[src/rtl/spike_rate_decoder_if.sv]
// spike_rate_decoder_if
//   Valid/ready result port of the spike rate decoder.
//   rate_data  : 8-bit spike count of the last completed window
//   rate_valid : rate_data holds an unconsumed result
//   rate_ready : consumer accepts rate_data when high together with rate_valid
//   master = decoder (producer), slave = consumer.
interface spike_rate_decoder_if;
  logic [7:0] rate_data;
  logic       rate_valid;
  logic       rate_ready;

  modport master (output rate_data, output rate_valid, input rate_ready);
  modport slave  (input rate_data, input rate_valid, output rate_ready);
endinterface

[src/rtl/spike_rate_decoder.sv]
// spike_rate_decoder
//   Reconstructs an 8-bit activity value from a 1-bit spike train by counting
//   spikes over back-to-back windows of WINDOW cycles, and measures the
//   inter-spike interval between consecutive spikes.
// Ports:
//   clk        system clock, rising edge
//   rst        synchronous active-high reset
//   en         decode enable; low returns the decoder to IDLE
//   spike      spike train, sampled every clock
//   rate       valid/ready result port (master side)
//   isi        cycles between the two most recent spikes, saturating at 255
//   isi_valid  one-cycle pulse when isi updates
//   overrun    sticky; a window result was dropped under backpressure
module spike_rate_decoder #(
  parameter int WINDOW = 16
) (
  input  logic                        clk,
  input  logic                        rst,
  input  logic                        en,
  input  logic                        spike,
  spike_rate_decoder_if.master        rate,
  output logic [7:0]                  isi,
  output logic                        isi_valid,
  output logic                        overrun
);

  localparam int WCW = (WINDOW > 1) ? $clog2(WINDOW) : 1;
  localparam logic [WCW-1:0] WIN_LAST = WCW'(WINDOW - 1);

  typedef enum logic {IDLE, RUN} state_t;

  state_t         state, state_nxt;
  logic [WCW-1:0] win_cnt;
  logic [7:0]     spk_cnt;
  logic [7:0]     gap_cnt;
  logic           have_prev;

  // Counter views as seen this cycle. In IDLE the registers are already
  // clear, but masking by state keeps the first RUN cycle exactly at
  // window cycle 0 regardless of what was left behind.
  logic [WCW-1:0] win_cur;
  logic [7:0]     spk_cur;
  logic [7:0]     gap_cur;
  logic           prev_cur;

  logic           win_end;
  logic [7:0]     spk_sum;
  logic [7:0]     gap_inc;
  logic           out_free;
  logic           load;
  logic           drop;
  logic           xfer;
  logic           isi_upd;

  always_comb begin
    state_nxt = state;
    win_cur   = '0;
    spk_cur   = '0;
    gap_cur   = '0;
    prev_cur  = 1'b0;

    case (state)
      IDLE: if (en) state_nxt = RUN;
      RUN: begin
        win_cur  = win_cnt;
        spk_cur  = spk_cnt;
        gap_cur  = gap_cnt;
        prev_cur = have_prev;
        if (!en) state_nxt = IDLE;
      end
      default: state_nxt = IDLE;
    endcase
  end

  always_comb begin
    // The enabling cycle itself counts, so window logic keys off en rather
    // than the registered state.
    win_end  = en && (win_cur == WIN_LAST);
    spk_sum  = (spike && spk_cur != 8'hFF) ? spk_cur + 8'd1 : spk_cur;
    gap_inc  = (gap_cur != 8'hFF) ? gap_cur + 8'd1 : gap_cur;
    xfer     = rate.rate_valid && rate.rate_ready;
    // Output register is free if empty or being drained this very cycle.
    out_free = !rate.rate_valid || rate.rate_ready;
    load     = win_end && out_free;
    drop     = win_end && !out_free;
    isi_upd  = en && spike && prev_cur;
  end

  always_ff @(posedge clk) begin
    if (rst) begin
      state           <= IDLE;
      win_cnt         <= '0;
      spk_cnt         <= '0;
      gap_cnt         <= '0;
      have_prev       <= 1'b0;
      rate.rate_data  <= '0;
      rate.rate_valid <= 1'b0;
      isi             <= '0;
      isi_valid       <= 1'b0;
      overrun         <= 1'b0;
    end else begin
      state <= state_nxt;

      if (en) begin
        win_cnt <= win_end ? '0 : win_cur + WCW'(1);
        spk_cnt <= win_end ? '0 : spk_sum;
        if (spike) begin
          gap_cnt   <= 8'd1;
          have_prev <= 1'b1;
        end else begin
          gap_cnt   <= gap_inc;
        end
      end else begin
        win_cnt   <= '0;
        spk_cnt   <= '0;
        gap_cnt   <= '0;
        have_prev <= 1'b0;
      end

      isi_valid <= isi_upd;
      if (isi_upd) isi <= gap_cur;

      // Simultaneous consume+load keeps rate_valid high with the new value.
      if (load) begin
        rate.rate_data  <= spk_sum;
        rate.rate_valid <= 1'b1;
      end else if (xfer) begin
        rate.rate_valid <= 1'b0;
      end

      if (drop) overrun <= 1'b1;
    end
  end

endmodule
[src/flat_wrapper.sv]
// flat-port wrapper written by rule: the top's interface ports become plain ports
module spike_rate_decoder_flat 
#(
  parameter int WINDOW = 16
)
  (clk, rst, en, spike, isi, isi_valid, overrun, rate_rate_data, rate_rate_valid, rate_rate_ready);
  spike_rate_decoder_if rate_i ();
  input  logic clk;
  input  logic rst;
  input  logic en;
  input  logic spike;
  output logic [7:0] isi;
  output logic isi_valid;
  output logic overrun;
  output wire logic [$bits(rate_i.rate_data)-1:0] rate_rate_data;
  output wire logic [$bits(rate_i.rate_valid)-1:0] rate_rate_valid;
  input wire logic [$bits(rate_i.rate_ready)-1:0] rate_rate_ready;
  assign rate_rate_data = rate_i.rate_data;
  assign rate_rate_valid = rate_i.rate_valid;
  assign rate_i.rate_ready = rate_rate_ready;
  spike_rate_decoder #(.WINDOW(WINDOW)) u_core (.clk(clk), .rst(rst), .en(en), .spike(spike), .rate(rate_i), .isi(isi), .isi_valid(isi_valid), .overrun(overrun));
endmodule
[config.mk]
export PLATFORM = ihp-sg13g2
export DESIGN_NAME = spike_rate_decoder_flat
export DESIGN_NICKNAME = d
export VERILOG_FILES = /design/src/rtl/spike_rate_decoder_if.sv /design/src/rtl/spike_rate_decoder.sv /design/src/flat_wrapper.sv
export SDC_FILE = /design/constraint.sdc
export NUM_CORES = 1
export LEC_CHECK = 0
export BUFFER_PORTS_ARGS = -buffer_cell sg13g2_buf_2
export CAP_MARGIN = 20
export CELL_PAD_IN_SITES_DETAIL_PLACEMENT = 1
export CELL_PAD_IN_SITES_GLOBAL_PLACEMENT = 1
export CORE_MARGIN = 24
export CORE_UTILIZATION = 25
export DETAILED_ROUTE_END_ITERATION = 10
export PLACE_DENSITY = 0.52
export SLEW_MARGIN = 10
export SYNTH_ARGS = -nofsm -noshare
export SYNTH_HDL_FRONTEND = slang
export SYNTH_SLANG_ARGS = --single-unit
export TNS_END_PERCENT = 5
[constraint.sdc]
create_clock -name clk -period 1.3 [get_ports clk]
set_input_delay 0.13 -clock clk [delete_from_list [all_inputs] [get_ports clk]]
set_output_delay 0.13 -clock clk [all_outputs]
set_load 0.01 [all_outputs]
======== Word level (Yosys, flattened, before mapping) ========
Cells that the tools add are included.
operators by class
  bitwise operators ....................... 1
  add/subtract/negate cells ............... 3
  multiply operators ...................... 0
  reductions and logical operators ........ 14
  multiplexer cells ....................... 10
  shifts and indexed selects .............. 0
  order comparisons ....................... 0
  equality and inequality tests ........... 3
  divide/modulo/power cells ............... 0
operators with widths
  cell                 count
  $mux 8               4
  $add 8x1->8 const B  2
  $ne 8x8->1 const B   2
  $logic_and 1x1->1    7
  $reduce_or 3->1      2
  $mux 1               5
  $add 4x1->4 const B  1
  $eq 4x4->1 const B   1
  $mux 4               1
  $logic_not 1->1      2
  $reduce_bool 2->1    1
  $reduce_or 2->1      1
  $logic_or 1x1->1     1
  $not 1->1            1
storage, ports and cells
  latch bits .............................. 0
  bits in read-only memories .............. 0
  flip-flop bits (word level) ............. 41
  memory bits (writable) .................. 0
  logic and storage cells ................. 42
  memories ................................ 0

======== Longest topological paths before layout ========
Gate-level depths: netlist (run 1).
  word-level depth ........................ 5
  depth in mapped cells ................... 5
  mapped depth without buffers ............ 5

======== Worst setup path before layout (run 1) ========
OpenSTA, ideal clock, no wires.
  path type ............................... reg2reg
  start ................................... register u_core.win_cnt[0]
  end ..................................... register u_core.rate.rate_data[0] (netlist name)
  required time ........................... 1.173 ns
  clock period less this slack ............ 1.027 ns
  library setup time ...................... 0.127 ns
  stages on the path, launching flop included .. 5
  path slack .............................. 0.273 ns
  arrival time ............................ 0.899 ns
  cell sequence ........................... dfrbpq_1 > and4_1 > nand4_1 > or3_1 > o21ai_1
on the way
  word-level cells in the longest chain between the ends .. 4
RTL lines
  what                    RTL line                   text
  from (decl)             spike_rate_decoder.sv:33   logic [WCW-1:0] win_cnt;
  from (signal assigned)  spike_rate_decoder.sv:105  win_cnt <= win_end ? '0 : win_cur + WCW'(1);
  $mux 4                  spike_rate_decoder.sv:62   case (state)
  $eq 4x4->1              spike_rate_decoder.sv:78   win_end = en && (win_cur == WIN_LAST);
  $logic_and 1x1->1       spike_rate_decoder.sv:78
  $logic_and 1x1->1       spike_rate_decoder.sv:84   load = win_end && out_free;
Every way passes these cells.
A chain may end at the register's enable or synchronous reset.

======== Worst setup path after layout (run 1) ========
  start ................................... register u_core.state
  end ..................................... register u_core.spk_cnt[6]
on the way
  word-level cells in the longest chain between the ends .. 4
RTL lines
  what                                                 RTL line                   text
  from (decl)                                          spike_rate_decoder.sv:32   state_t state, state_nxt;
  from (signal assigned)                               spike_rate_decoder.sv:102  state <= state_nxt;
  branches (longest 4 deep; another with $add 8x1->8)  n/a
  to (signal assigned)                                 spike_rate_decoder.sv:106  spk_cnt <= win_end ? '0 : spk_sum;
  to (decl)                                            spike_rate_decoder.sv:34   logic [7:0] spk_cnt;
Parallel ways; which one is timed is not known.

==> flow_metrics.env, run 1 <==
export IMPL_cp_slowest_cell="dfrbpq_1"
export IMPL_final_util_pct=31.7
export IMPL_hpwl_um=5010
export IMPL_grt_overflow=0
export IMPL_yosysUniqueCellTypes=25
export IMPL_timing_worst_setup_path_type="reg -> reg"
export IMPL_first_pass_iters=4
export IMPL_drv_fanout=0
export IMPL_drcViolationCount=0
export IMPL_setup_viol=0
export IMPL_fin_crit_ns=1.11
export IMPL_p_int_mw=1.99
export IMPL_p_switching_mw=0.367
export IMPL_synth_seq_cells=41
export IMPL_ant_nets=0
export IMPL_arrival_ns=1.22
export IMPL_grt_max_degree=9
export IMPL_viasPerCell=5.40
export IMPL_power_density_nw_per_um2=557
export IMPL_portBuffers=23
export IMPL_hp_class="in -> reg"
export IMPL_cp_required_ns=1.42
export IMPL_ys_warnings_count=1
export IMPL_vias=1581
export IMPL_slew_headroom_pct=90.8
export IMPL_hold_viol_final=0
export IMPL_die_w_um=166
export IMPL_synth_top_cell_area_share_pct=57.3
export IMPL_power_leakage_nw=554
export IMPL_syn_inst=205
export IMPL_cap_violations=0
export IMPL_synthTopCellsByCount="dfrbpq_1 (41), nand2_1 (36), a21oi_1 (24)"
export IMPL_path_clk_slew_ns=0.05
export IMPL_setup_tns_ns=0
export IMPL_layout_drive_gt1_share_pct=12.6
export IMPL_synth_most_common_cell="dfrbpq_1"
export IMPL_clkPwrFrac_pct=24.9
export IMPL_clock_fmax_mhz=904
export IMPL_cts_tree="built"
export IMPL_die_area_um2=27700
export IMPL_core_um2=13400
export IMPL_n_tap_cell=0
export IMPL_htreeDepth=3
export IMPL_cp_max_fo=6
export IMPL_path_buf_inv=1
export IMPL_nFillCells=996
export IMPL_ys_top_cells_by_area="dfrbpq_1 (57%), nand2_1 (7.5%), a21oi_1 (6.2%), nor2_1 (4.6%), o21ai_1 (2.8%)"
export IMPL_antenna_found_initial=0
export IMPL_ioPinCount=24
export IMPL_clk_path_buf_depth=2
export IMPL_crit_chain="buf_1, nand2_1, nor3_2, mux2_1, nor2b_1"
export IMPL_syn_to_final_growth_pct=21.0
export IMPL_ctsResizeCount=0
export IMPL_seq_power_share_pct=72.6
export IMPL_slew_viol_final=0
export IMPL_grt_pass1_wl_um=11100
export IMPL_clock_sinks=41
export IMPL_end_kind="flop"
export IMPL_synth_flop_cell="dfrbpq_1"
export IMPL_pwr_share_comb_pct=2.5
export IMPL_cp_top_family="simple AND/OR/NAND/NOR gates"
export IMPL_start_util_pct=26.2
export IMPL_ys_seq_area_share_pct=57.3
export IMPL_cp_start_kind="flop"
export IMPL_n_antenna_cell=0
export IMPL_first_global_vias=1782
export IMPL_routed_wl_um=6670
export IMPL_yosysTopAreaCell="dfrbpq_1"
export IMPL_syn_mean_instance_area_um2=17.1
export IMPL_fp_row_count=30
export IMPL_rsz0062_at_grt="no"
export IMPL_dp_cells=277
export IMPL_clk_latency_ns=0.23
export IMPL_grt_total_usage_pct=3.57
export IMPL_synth_cell_area_um2=3510
export IMPL_fin_crit_sh_pct=85.1
export IMPL_die_h_um=166
export IMPL_ir_worst_vdd_uv=3460
export IMPL_stdcell_count=293
export IMPL_postCtsSetupBuffers=0
export IMPL_wire_per_inst_um=22.8
export IMPL_tightest_slew_ns=0.231
export IMPL_hold_buffers=0
export IMPL_cts_buffers=9
export IMPL_clock_skew_ns=0.00415
export IMPL_drt_iter0_markers=47
export IMPL_final_nets=293
export IMPL_critPathMaxStageDelay_ns=0.25
export IMPL_place_congestion=0.489
export IMPL_p_sw_share_pct=15.5
export IMPL_status="completed"
export IMPL_whs_ns=0.0629
export IMPL_cts_root_buf="buf_4"
==> sequential cells by signal, indices dropped and copies added, names as in the netlist <==
| register | cells |
|---|---|
| u_core.win_cnt | 4 |
| u_core.state | 1 |
| u_core.gap_cnt | 8 |
| u_core.isi_valid | 1 |
| u_core.rate.rate_valid | 1 |
| u_core.have_prev | 1 |
| u_core.spk_cnt | 8 |
| u_core.rate.rate_data | 8 |
| u_core.overrun | 1 |
| u_core.isi | 8 |
==> power groups by stage <==
stage	clock [mW]	sequential [mW]	combinational, mW
6_report	0.589	1.71	0.0591
5_1_grt	0.670	1.71	0.0701
4_1_cts	0.615	1.71	0.0590
3_5_place_dp	0	1.74	0.0584
3_3_place_gp	0	1.74	0.0589
2_1_floorplan	0	1.74	0.0344
==> area by class of cell <==
type                            count  area (µm²)  share of cell area [%]
Clock buffer                        9         131                    3.08
Clock inverter                      7        38.1                   0.899
Inverter                            5        29.0                   0.685
Multi-Input combinational cell    151        1410                    33.2
Sequential cell                    41        2010                    47.4
Tie cell                           41         298                    7.02
Timing Repair Buffer               39         327                    7.70
==> cell usage in the layout (no fill, tap or decap), drive strengths merged, types with 5 or more instances in the layout <==
master   n
buf     48
dfrbpq  41
tiehi   41
nand2   36
a21oi   24
nor2    22
inv     12
o21ai   11
nand3   10
nor3    10
nand4    8
and4     5
==> per-layer routing <==
| layer | vias up | wire [µm] | GRT usage, % |
|---|---|---|---|
| Metal1 | 865 | - | - |
| Metal2 | 704 | 3180 | 7.75 |
| Metal3 | 12 | 3440 | 6.60 |
| Metal4 | 0 | 47 | 0 |
| Metal5 | - | 0 | 0 |
==> worst reg2reg max path, delay by kind of cell, from the launching register on <==
kind / cells / stage delay (ns)
multiplexers: 1 / 0.19
AND/OR/NAND/NOR: 3 / 0.37
flip-flops: 1 / 0.25
buffers and inverters: 1 / 0.17
==> final timing paths <==
check / cells after the start / slack [ns] / from / end
hold reg to reg: 2 / 0.29 / u_core.rate.rate_data[3] / u_core.rate.rate_data[3]
setup reg to reg: 5 / 0.19 / u_core.state / u_core.spk_cnt[6]
hold / removal: 2 / 0.06 / rst / u_core.isi[7]
setup / recovery: 5 / 0.19 / u_core.state / u_core.spk_cnt[6]
==> stage by stage <==
step | setup WS [ns] | power [mW] | area (µm²)
after floorplan | 0.273 | 1.77 | 3800
after global placement | 0.180 | 1.80 | 4070
after detailed placement | 0.195 | 1.79 | 4070
after CTS | 0.170 | 2.39 | 4240
after global routing | 0.0213 | 2.45 | 4240
final | 0.193 | 2.36 | 4240
==> cells by family after synthesis <==
kind of cell           after synthesis  synth area share [%]
multiplexers                         2                  1.04
buffers and inverters               12                  2.28
AO/OA/AOI/OAI                       37                  9.78
AND/OR/NAND/NOR                    105                  26.5
flip-flops                          41                  57.3
XOR/XNOR                             7                  2.90
other                                1                 0.207
(Power assumes the default switching activity.)
==> run 2, diff against run 1 <==
Settings changed: ABC_AREA from default to 1, PLACE_DENSITY 0.52 to 0.53, SLEW_MARGIN 10 to default.
==> flow_metrics.env, run 2 <==
export IMPL_status="completed"
export IMPL_ioPinCount=24
export IMPL_viasPerCell=4.89
export IMPL_worst_slack_ns=0.0576
export IMPL_clock_sinks=41
export IMPL_r2r_worst_path_cells=8
export IMPL_fp_row_count=30
export IMPL_min_path_cells=2
export IMPL_vias=1393
export IMPL_first_global_vias=1509
export IMPL_wire_per_inst_um=20.3
export IMPL_syn_mean_instance_area_um2=17.0
export IMPL_slew_headroom_pct=88.4
export IMPL_first_pass_iters=3
export IMPL_synth_most_common_cell="dfrbpq_1"
export IMPL_end_kind="flop"
export IMPL_die_w_um=164
export IMPL_htreeDepth=3
export IMPL_place_congestion=0.445
export IMPL_clk_path_buf_depth=2
export IMPL_synth_flop_cell="dfrbpq_1"
export IMPL_cap_violations=0
export IMPL_final_util_pct=31.3
export IMPL_die_h_um=164
export IMPL_cts_root_buf="buf_4"
export IMPL_setup_viol=0
export IMPL_yosysTopAreaCell="dfrbpq_1"
export IMPL_wl_metal3_um=2450
export IMPL_critPathMaxStageDelay_ns=0.21
export IMPL_reg2reg_slack_ns=0.06
export IMPL_core_um2=13100
export IMPL_hp_start="rst"
export IMPL_fin_crit_sh_pct=95.6
export IMPL_ys_warnings_count=1
export IMPL_synthTopCellsByCount="dfrbpq_1 (41), a21oi_1 (31), nand2_1 (28)"
export IMPL_antenna_found_initial=0
export IMPL_synth_cell_area_um2=3370
export IMPL_synth_top_cell_area_share_pct=59.7
export IMPL_portBuffers=23
export IMPL_clock_skew_ns=0.00412
export IMPL_routed_wl_um=5800
export IMPL_ir_worst_vdd_uv=6160
export IMPL_whs_ns=0.0409
export IMPL_worstReg2RegEnd="u_core.rate.rate_data[6]"
export IMPL_synth_comb_area_leader="simple AND/OR/NAND/NOR gates"
export IMPL_syn_to_final_growth_pct=22.0
export IMPL_power_leakage_nw=552
export IMPL_clock_fmax_mhz=805
export IMPL_timing_worst_setup_path_type="reg -> reg"
export IMPL_drt_iter0_markers=43
export IMPL_synth_seq_cells=41
export IMPL_ant_nets=0
export IMPL_hpwl_um=4470
export IMPL_arrival_ns=1.35
export IMPL_cts_buffers=9
export IMPL_metal4_length_um=14
export IMPL_nFillCells=966
export IMPL_start_util_pct=25.7
export IMPL_hold_end="u_core.overrun"
export IMPL_synth_compound_area_share_pct=14.6
export IMPL_path_buf_inv=1
export IMPL_cts_tree="built"
export IMPL_hp_class="in -> reg"
export IMPL_cp_slowest_cell="dfrbpq_2"
export IMPL_rsz0062_at_grt="yes"
export IMPL_tightest_slew_ns=0.290
export IMPL_post_place_ws_ns=0.0182
export IMPL_yosysUniqueCellTypes=26
export IMPL_path_clk_slew_ns=0.05
export IMPL_ys_seq_area_share_pct=59.7
export IMPL_final_nets=285
export IMPL_grt_total_usage_pct=3.10
export IMPL_grt_pass1_wl_um=9110
export IMPL_worstReg2RegStart="u_core.state"
export IMPL_cp_required_ns=1.41
export IMPL_cp_top_family="simple AND/OR/NAND/NOR gates"
export IMPL_mostFrequentLayoutCell="tiehi"
export IMPL_power_density_nw_per_um2=574
export IMPL_setup_tns_ns=0
export IMPL_die_area_um2=26900
export IMPL_n_antenna_cell=0
export IMPL_synthXorXnorAreaFrac_pct=2.16
export IMPL_cp_max_fo=8
export IMPL_drv_fanout=0
export IMPL_layout_drive_gt1_share_pct=17.5
export IMPL_grt_overflow=0
export IMPL_hold_buffers=0
export IMPL_crit_chain="buf_8, nand2_1, nor2b_2, nand4_1, nor2b_2, nand3_1, nand2_1, a21oi_1"
export IMPL_drcViolationCount=0
export IMPL_grt_max_degree=9
export IMPL_cp_start_kind="flop"
export IMPL_syn_inst=198
export IMPL_fin_crit_ns=1.24
export IMPL_slew_viol_final=0
export IMPL_p_total_mw=2.36
export IMPL_n_tap_cell=0
export IMPL_layout_common_cells="tiehi (41), dfrbpq_1 (40), a21oi_1 (31), inv_1 (30), nand2_1 (27)"
export IMPL_hold_viol_final=0
export IMPL_synthMuxAreaShare_pct=0
export IMPL_yosys_area_share_simple_pct=16.4
export IMPL_clk_latency_ns=0.23
export IMPL_ys_top_cells_by_area="dfrbpq_1 (60%), a21oi_1 (8.4%), nand2_1 (6.0%), o21ai_1 (5.1%), inv_1 (3.7%)"
export IMPL_metal2_length_um=3330
run 2: cell count changes after synthesis, moves of 5 or more:
cell     previous run  this run
a21oi_1            24        31
and4_1              5         0
buf_1               7         2
inv_1               4        23
nand2_1            36        28
nand4_1             8         2
nor2_1             22        13
o21ai_1            11        19
run 2: worst max path at each step:
stage                  from  slack, ns  depth (start not counted)                  endpoint
2_1_floorplan  u_core.state       0.22                          8  u_core.rate.rate_data[6]
3_3_place_gp   u_core.state       0.07                          7  u_core.rate.rate_data[3]
3_5_place_dp   u_core.state       0.02                          8  u_core.rate.rate_data[6]
4_1_cts        u_core.state      0.007                          8  u_core.rate.rate_data[6]
5_1_grt        u_core.state      -0.03                          8  u_core.rate.rate_data[6]
6_report       u_core.state       0.06                          8  u_core.rate.rate_data[6]
run 2: final cells by class:
type	count	area, µm²	share of cell area, %
repair buffers	37	347	8.44
clock buffers	9	131	3.18
tie cells	41	298	7.25
clock inverters	7	38.1	0.928
multi-input cells	124	1140	27.7
flip-flops and latches	41	2010	49.0
inverters	26	147	3.58
run 2: metal layers:
metal,GRT usage [%],part of all wire (%),up-vias
Metal1,-,-,804
Metal2,7.68,57,587
Metal3,5.03,42,2
Metal4,0,0.24,0
Metal5,0,0,-
run 2: stage by stage:
stage          instance area (µm²)  cells
6_report                      4110    285
5_1_grt                       4110    285
4_1_cts                       4080    284
3_5_place_dp                  3910    268
3_3_place_gp                  3910    268
2_1_floorplan                 3660    238
run 2: kinds of logic (layout without fill, tap and decap cells):
logic type	after synthesis	count (layout)
XOR/XNOR	5	5
buffers and inverters	32	79
AND/OR/NAND/NOR	66	66
other	1	41
AO/OA/AOI/OAI	53	53
flip-flops	41	41
run 2: report_power, final:
| group | switching, mW | internal [mW] |
|---|---|---|
| Clock | 0.312 | 0.271 |
| Sequential | 0.00391 | 1.71 |
| Combinational | 0.0430 | 0.0160 |
| Total | 0.358 | 2.00 |
run 2: repair_timing:
| item | in CTS | in global routing |
|---|---|---|
| endpoints found under the setup margin | 1 | 19 |
| pin swaps | 1 | 2 |
| gates resized for setup | 0 | 6 |
| setup buffers | 0 | 1 |
==> run 3, diff against run 2 <==
Settings changed: CORE_MARGIN 24 to default.
==> flow_metrics.env, run 3 (synthesis results as in run 2) <==
export IMPL_status="completed"
export IMPL_hold_viol_final=0
export IMPL_r2r_worst_path_cells=10
export IMPL_slew_headroom_pct=91.4
export IMPL_topRoutingLayerUsed="Metal3"
export IMPL_drt_iter0_markers=52
export IMPL_vias=1411
export IMPL_nFillCells=985
export IMPL_arrival_ns=1.29
export IMPL_final_area_um2=4110
export IMPL_worstReg2RegStart="u_core.state"
export IMPL_fin_crit_sh_pct=91.3
export IMPL_start_util_pct=25.7
export IMPL_cap_violations=0
export IMPL_grt_total_usage_pct=3.70
export IMPL_n_tap_cell=0
export IMPL_path_clk_slew_ns=0.04
export IMPL_ir_worst_vdd_uv=5660
export IMPL_timing_worst_setup_path_type="reg -> reg"
export IMPL_fin_crit_ns=1.19
export IMPL_wire_per_inst_um=19.1
export IMPL_fp_row_count=30
export IMPL_final_nets=287
export IMPL_cts_tree="built"
export IMPL_setup_viol=0
export IMPL_syn_to_final_growth_pct=22.0
export IMPL_rsz0062_at_grt="yes"
export IMPL_end_kind="flop"
export IMPL_min_path_cells=2
export IMPL_core_um2=13100
export IMPL_power_density_nw_per_um2=570
export IMPL_metal2_length_um=3020
export IMPL_hp_start="rst"
export IMPL_worstReg2RegEnd="u_core.gap_cnt[3]"
export IMPL_cp_start_kind="flop"
export IMPL_hold_buffers=0
export IMPL_grt_pass1_wl_um=9090
export IMPL_clk_path_buf_depth=2
export IMPL_first_global_vias=1588
export IMPL_clock_sinks=41
export IMPL_grt_overflow=0
export IMPL_hold_end="u_core.overrun"
export IMPL_cts_root_buf="buf_4"
export IMPL_reg2reg_slack_ns=0.11
export IMPL_metal4_length_um=0
export IMPL_grt_max_degree=9
export IMPL_clock_fmax_mhz=843
export IMPL_htreeDepth=3
export IMPL_die_w_um=151
export IMPL_dpl_cell_area_um2=3910
export IMPL_layout_common_cells="dfrbpq_1 (41), tiehi (41), a21oi_1 (31), inv_1 (30), buf_2 (28)"
export IMPL_ant_nets=0
export IMPL_slew_viol_final=0
export IMPL_wl_metal3_um=2450
export IMPL_layout_drive_gt1_share_pct=17.8
export IMPL_viasPerCell=4.92
export IMPL_drcViolationCount=0
export IMPL_power_leakage_nw=546
export IMPL_hpwl_um=4270
export IMPL_tightest_slew_ns=0.217
export IMPL_clk_latency_ns=0.23
export IMPL_drv_fanout=0
export IMPL_first_pass_iters=3
export IMPL_ioPinCount=24
export IMPL_portBuffers=23
export IMPL_clock_skew_ns=0.00375
export IMPL_routed_wl_um=5470
export IMPL_cp_max_fo=8
export IMPL_die_area_um2=22800
export IMPL_cp_required_ns=1.40
export IMPL_die_h_um=151
export IMPL_cts_buffers=9
export IMPL_setup_tns_ns=0
export IMPL_hp_class="in -> reg"
export IMPL_antenna_found_initial=0
export IMPL_place_congestion=0.454
export IMPL_crit_start="u_core.state"
export IMPL_n_antenna_cell=0
==> run 3: changes by cell type in the layout (fill, tap and decap cells not counted), sizes merged <==
cell  change
buf       +2
==> run 3: area by class of cell <==
class                   count  area [µm²]  share of cell area (%)
flip-flops and latches     41        2010                    48.9
repair buffers             39         350                    8.52
multi-input cells         124        1140                    27.7
inverters                  26         147                    3.58
tie cells                  41         298                    7.24
clock buffers               9         131                    3.18
clock inverters             7        38.1                   0.928
==> run 3: per-stage QoR <==
step	worst slack, ns	std cells	hold slack (ns)	total power, mW	util, %
final	0.114	287	0.0381	2.34	31.3
after global routing	-0.0411	287	0.0166	2.43	31.3
after detailed placement	0.0357	270	0.278	1.79	29.8
after CTS	0.0212	286	0.0219	2.37	31.1
after floorplan	0.220	238	0.183	1.78	-
after global placement	0.0796	270	0.277	1.79	29.8
==> run 3: worst max path at each step <==
stage,to,slack (ns),cells after the start
final,u_core.gap_cnt[3],0.11,10
after global routing,u_core.rate.rate_data[7],-0.04,8
after CTS,u_core.isi[7],0.02,6
after floorplan,u_core.rate.rate_data[6],0.22,8
after detailed placement,u_core.isi[7],0.04,6
after global placement,u_core.rate.rate_data[5],0.08,8
==> run 3: per-layer routing <==
layer	GRT usage (%)	up-vias
Metal1	-	811
Metal2	9.14	600
Metal3	5.99	0
Metal4	0	0
Metal5	0	-
==> run 3: critical path: stages, from the launching register on <==
cell and delay (ns):
dfrbpq_1 0.24, buf_2 0.15, nand2_1 0.06, inv_1 0.06, nand2_2 0.06, inv_2 0.04
nand2_2 0.07, nor2_2 0.08, nand4_1 0.10, buf_2 0.13, a21oi_1 0.07
==> run 3: repair_timing <==
action	4_1_cts	5_1_grt
setup buffers	0	1
hold endpoints to repair	0	0
gates resized for setup	0	8
endpoints found under the setup margin	0	24
==> run 3: report_power, final <==
part	switching [mW]	internal (mW)
Clock	0.298	0.270
Combinational	0.0423	0.0139
Sequential	0.00404	1.71
Total	0.344	2.00
